File: config.mk
export PLATFORM = ihp-sg13g2
export DESIGN_NAME = reg_file_read_unit
export DESIGN_NICKNAME = d
export VERILOG_FILES = /design/src/rtl/reg_file_read_unit.sv
export SDC_FILE = /design/constraint.sdc
export NUM_CORES = 2
export LEC_CHECK = 0
export BUFFER_PORTS_ARGS = -buffer_cell sg13g2_buf_2
export CAP_MARGIN = 15
export CORE_MARGIN = 24
export CORE_UTILIZATION = 67
export DETAILED_ROUTE_END_ITERATION = 8
export PLACE_DENSITY_LB_ADDON = 0.05
export SETUP_SLACK_MARGIN = 0.5
export SKIP_CTS_REPAIR_TIMING = 1
export SYNTH_ARGS = -nofsm -noshare
export SYNTH_HDL_FRONTEND = slang
export SYNTH_SLANG_ARGS = --single-unit
File: constraint.sdc
create_clock -name clk -period 43.7 [get_ports clk]
set_input_delay 8.74 -clock clk [delete_from_list [all_inputs] [get_ports clk]]
set_output_delay 8.74 -clock clk [all_outputs]
set_load 0.005 [all_outputs]
File: src/rtl/reg_file_read_unit.sv
// Integer register file with two registered read ports feeding ID/EX.
// Same-edge write-back is forwarded to the read ports.
module reg_file_read_unit #(
    parameter int unsigned          DATA_W  = 32,
    parameter int unsigned          ADDR_W  = 5,
    parameter logic [DATA_W-1:0]    SP_INIT = 32'h0000_3FFC,
    parameter logic [DATA_W-1:0]    GP_INIT = 32'h0000_1800
) (
    input  logic              clk,
    input  logic              reset,
    input  logic              regWrite,
    input  logic [ADDR_W-1:0] writeReg,
    input  logic [DATA_W-1:0] writeData,
    input  logic              rdEn,
    input  logic [ADDR_W-1:0] readReg1,
    input  logic [ADDR_W-1:0] readReg2,
    output logic [DATA_W-1:0] readData1,
    output logic [DATA_W-1:0] readData2,
    output logic              readValid
);

    localparam int unsigned DEPTH = 2 ** ADDR_W;

    logic [DATA_W-1:0] regs [DEPTH];
    logic [DATA_W-1:0] rd1_nxt;
    logic [DATA_W-1:0] rd2_nxt;
    logic              wr_en;

    assign wr_en = regWrite && (writeReg != '0);

    always_ff @(posedge clk or posedge reset) begin
        if (reset) begin
            for (int i = 0; i < DEPTH; i++) begin
                regs[i] <= '0;
            end
            regs[28] <= GP_INIT;
            regs[29] <= SP_INIT;
        end else if (wr_en) begin
            regs[writeReg] <= writeData;
        end
    end

    // r0 is forced to zero before the bypass so a write to r0 never leaks out
    always_comb begin
        rd1_nxt = regs[readReg1];
        rd2_nxt = regs[readReg2];
        if (readReg1 == '0) begin
            rd1_nxt = '0;
        end else if (wr_en && (writeReg == readReg1)) begin
            rd1_nxt = writeData;
        end
        if (readReg2 == '0) begin
            rd2_nxt = '0;
        end else if (wr_en && (writeReg == readReg2)) begin
            rd2_nxt = writeData;
        end
    end

    always_ff @(posedge clk or posedge reset) begin
        if (reset) begin
            readData1 <= '0;
            readData2 <= '0;
            readValid <= 1'b0;
        end else begin
            readValid <= rdEn;
            if (rdEn) begin
                readData1 <= rd1_nxt;
                readData2 <= rd2_nxt;
            end
        end
    end

endmodule

# After elaboration in Yosys (flattened, before gate mapping)

Cells that the tools add are included.

Memories: 0
Bits in registers: 1,089
RAM bits: 0
Output and inout port bits: 65
Bits of input ports: 51
Bits in read-only memories: 0
Latch bits: 0
Word-level logic and storage cells: 64

Shift operators: 0
Div/mod/pow operators: 0
Equal/unequal tests: 2
$add $sub $neg: 0
Mux-type cells: 13
Bitwise operators: 3
Reductions and logical operators: 7
$lt $le $gt $ge: 4
$mul: 0

Operators by type and width:

| cell                 | number |
|---|---|
| $bwmux W1024         | 1 |
| $bmux W32 S5         | 2 |
| $mux W32             | 9 |
| $demux W32 S5        | 1 |
| $ge A6 B6 Y1 const B | 3 |
| $not A5 Y6           | 3 |
| $eq A5 B5 Y1         | 2 |
| $logic_not A5 Y1     | 2 |
| $lt A6 B1 Y1 const B | 1 |
| $reduce_bool A5 Y1   | 1 |
| $logic_and A1 B1 Y1  | 4 |

# Logic depth before layout (Yosys ltp)

Word-level depth: 6
Mapped depth: 10
Mapped depth without buffers: 6

# Least setup slack after synthesis

No wires, ideal clock.

Path type: input to register
Start point: input readReg2[0]
End point: register readData2[11]
Stages: 7
Slack: 33.892 ns
Data required time: 43.579 ns
Arrival: 9.687 ns
Buffers on the path: 3
Setup time: 0.121 ns
Path through: buf_8 > buf_8 > buf_2 > mux4_1 > a221oi_1 > a221oi_1 > nand2b_1

Cells in the longest elaborated chain, start to end: 6
Elaborated cells on any way between the ends: 9
Those cells by class: eq/ne (1); mux (5); bitwise (1); reduce/logical (2)

RTL lines:

| item                                         | line | text |
|---|---|---|
| start, declared                              | 16   | `input logic [ADDR_W-1:0] readReg2,` |
| $not A5 Y6 (not written as such)             | 46   | `rd2_nxt = regs[readReg2];` |
| $bmux W32 S5                                 | 46   |  |
| $mux W32 (not written as such) (2 in series) | 46   |  |
| $mux W32                                     | 54   | `end else if (wr_en && (writeReg == readReg2)) begin` |
| $mux W32 (*)                                 | 52   | `if (readReg2 == '0) begin` |
| end signal, assigned                         | 68   | `readData2 <= rd2_nxt;` |
| end, declared                                | 18   | `output logic [DATA_W-1:0] readData2,` |

Every way passes the cells marked *; elsewhere a longest branch is shown, timed or not. The select of a mux whose other input is x is not followed.
A chain may end at the register's enable or synchronous reset.

# Final worst setup path

Start point: input readReg1[0]
End point: register readData1[7]

Cells in the longest elaborated chain, start to end: 6
Elaborated cells on any way between the ends: 9
Those cells by class: eq/ne (1); mux (5); bitwise (1); reduce/logical (2)

RTL lines:

| item                                         | line | text |
|---|---|---|
| start, declared                              | 15   | `input logic [ADDR_W-1:0] readReg1,` |
| $not A5 Y6 (not written as such)             | 45   | `rd1_nxt = regs[readReg1];` |
| $bmux W32 S5                                 | 45   |  |
| $mux W32 (not written as such) (2 in series) | 45   |  |
| $mux W32                                     | 49   | `end else if (wr_en && (writeReg == readReg1)) begin` |
| $mux W32 (*)                                 | 47   | `if (readReg1 == '0) begin` |
| end signal, assigned                         | 67   | `readData1 <= rd1_nxt;` |
| end, declared                                | 17   | `output logic [DATA_W-1:0] readData1,` |

Marks and branches as above.

==> flow_summary.json <==
{
  "placed_cells": 4577,
  "die_area_sq_um": 195000,
  "violations": "max-fanout violations",
  "final_hold_viol_count": 0,
  "cp.arrival_ns": 11.80,
  "crit_type": "in -> reg",
  "yosysTopAreaCell": "dfrbpq_1",
  "worstPathRequired_ns": 43.97,
  "worst-path-buf-inv": 7,
  "io_pins": 116,
  "n_tap_cell": 0,
  "synth_cells": 4228,
  "wl_um": 274000,
  "rsz0062_at_grt": "false",
  "use_metal3": 0.289,
  "dp_hpwl_um": 197000,
  "ys_warn_count": 1,
  "final_nets": 4812,
  "use_metal4": 0.0181,
  "whs_ns": 0.287,
  "cts-root-buf": "buf_16",
  "drcViolationCount": 0,
  "path_cells": "buf_2 > buf_1 > buf_1 > buf_1 > buf_1 > buf_1 > buf_1 > mux4_1 > nand2b_1 > o21ai_1 > a22oi_1 > nand3_1 > nand2_1",
  "cts-buffers-inserted": 182,
  "syn-cell-area_sq_um": 104000,
  "syn_area_per_cell_sq_um": 24.5,
  "io_buffers": 115,
  "ctsLongestPathBuffers": 4,
  "clk_pin_slew_ns": 0.02,
  "synth_seq_cells": 1057,
  "setup_tns_ns": 0,
  "max-slew-margin-rel": 0.356,
  "critPathMaxStageDelay_ns": 0.40,
  "num_vias": 41800,
  "htreeDepth": 5,
  "track_usage": 0.177,
  "dr.pass1.iters": 5,
  "synth_top_area_frac": 0.500,
  "ys_seq_area_frac": 0.500,
  "cap_violations": 0,
  "final_layout_size_suffix_gt1_frac": 0.0671,
  "cts_tree": "built",
  "grt_use_metal2": 0.409,
  "cp_top_family": "buffers and inverters",
  "cpMostUsedCell": "buf_1",
  "status": "complete, but fails checks",
  "period_share": 0.264,
  "final_max_slew_viol_count": 0,
  "synth.area.top_cells": "dfrbpq_1 50%, mux2_1 20%, mux4_1 14%, buf_2 1.8%, o21ai_1 1.7%",
  "setup-violations-final": 0,
  "holdCritPathClass": "reg -> reg",
  "ys_types": 35,
  "syn_nets": 4279,
  "grt_pass1_wl_um": 384000,
  "n_antenna_cell": 0,
  "via_per_inst": 8.77,
  "core-area_sq_um": 153000,
  "leakagePower_nw": 3430,
  "drtAntennaViolNets": 0,
  "n_fill_cell": 5727,
  "grt_pass1_vias": 41300,
  "num_rows": 103,
  "grt_max_degree": 17,
  "cts_sinks": 1057,
  "crit_path_end_kind": "flip-flop",
  "drtIter0Drc": 3927,
  "start_kind": "input pin",
  "initial_core_util": 0.677,
  "place_congestion": 0.525,
  "cellPowerDensity_nw_per_um2": 26.1,
  "fin_crit_ns": 11.52,
  "tightestPinTransition_ns": 1.61,
  "grt_most_used_layer": "Metal2",
  "drv_fanout": 1,
  "fin_skew_ns": 0.0134,
  "antenna_found_initial": 0,
  "area_growth_pct": 8.99,
  "wl_per_cell_um": 57.5,
  "die_w_um": 441,
  "die_h_um": 441,
  "fin_cells": 4766,
  "cpMaxStageDelayCell": "buf_1",
  "crit_fanout": 8,
  "grt-ovfl-total": 0,
  "vdd_drop_max_uv": 453,
  "clk_latency_ns": 0.41,
  "fmax_ghz": 0.0868
}
## sequential cells by signal (all words and copies together), names as in the netlist
name and flops:
regs 992, readData1 32, readData2 32, readValid 1
## placed cells by master, fill, tap and decap left out, types with 4 or more instances in the layout
master	count
nand4_1	13
mux2_1	1138
a21oi_1	29
a22oi_1	135
mux4_1	389
nor2b_1	20
xor2_1	6
a221oi_1	84
nor2_1	203
and2_1	10
a21oi_2	5
nand2_1	106
inv_1	33
o21ai_1	195
buf_1	743
dfrbpq_1	1057
nor4_2	4
or2_1	19
nor3_1	6
buf_16	188
nand2b_1	135
buf_2	115
nor4_1	46
nand3_1	60
a21o_1	12
## routing by layer
metal,vias to the layer above,routed length (um)
Metal5,-,1980
Metal4,120,21500
Metal3,2497,125000
Metal2,21100,126000
Metal1,18100,-
## layout make-up
class	instances	area, sq um	area share
clock inverter	1	5.44	0.0000482
timing repair buffer	858	6440	0.0570
inverter	35	196	0.00174
sequential	1057	51800	0.459
clock buffer	188	8530	0.0756
multi-input combinational	2627	45900	0.407
## through the flow
step	instance area [sq um]	worst slack (ns)	power, W	util
global route	113000	32.18	0.00300	0.738
finish	113000	32.18	0.00294	0.738
CTS	113000	32.34	0.00292	0.738
floorplan	104000	17.06	0.00199	-
global placement	104000	31.93	0.00198	0.682
detailed placement	104000	31.88	0.00200	0.682
## cell usage after synthesis
cell type  count
nand3_1       60
nor4_2         4
inv_2          3
buf_4        109
nor2b_1       20
nor2_1       203
nor3_1         6
nand2b_1     135
and3_1         1
xnor2_1        3
mux4_1       389
buf_8         40
o21ai_1      195
nand4_1       13
a21oi_1       29
buf_2        203
or2_1         19
nand3b_1       2
buf_1        153
buf_16         4
or3_1          1
xor2_1         6
mux2_1      1138
and2_1        10
dfrbpq_1    1057
nand2_1      106
nand2_2        1
inv_1         32
nor4_1        46
a21o_1        12
a221oi_1      84
nor3_2         1
nor2_2         3
a21oi_2        5
a22oi_1      135
## kinds of logic after synthesis
family	after synthesis	synth area share
mux	1527	0.343
flops	1057	0.500
simple gates	631	0.0517
buf+inv	544	0.0566
compound gates	460	0.0477
xor+xnor	9	0.00126
## power breakdown
group / total [W] / internal, W / switching (W)
Combinational: 0.000354 / 0.000208 / 0.000146
Sequential: 0.00165 / 0.00155 / 0.0000992
Clock: 0.000940 / 0.000626 / 0.000311
Total: 0.00294 / 0.00238 / 0.000556
## worst paths after layout
| kind | from | endpoint | slack [ns] | cells past startpoint |
|---|---|---|---|---|
| setup / recovery | readReg1[0] | readData1[7] | 32.18 | 13 |
| hold / removal | regs[75] | regs[75] | 0.29 | 2 |
| setup reg to reg | regs[934] | readData1[6] | 42.46 | 5 |
| hold reg to reg | regs[75] | regs[75] | 0.29 | 2 |
| max in group asynchronous | reset | regs[641] | 32.81 | 11 |
| min in group asynchronous | reset | regs[945] | 8.72 | 2 |
## worst reg2reg max path, delay by kind of cell (launching register included)
family,cells,stage delay [ns]
and+or+nand+nor,4,0.74
DFF,1,0.20
muxes,1,0.18
No activity file was read; power rests on OpenSTA's default activity.
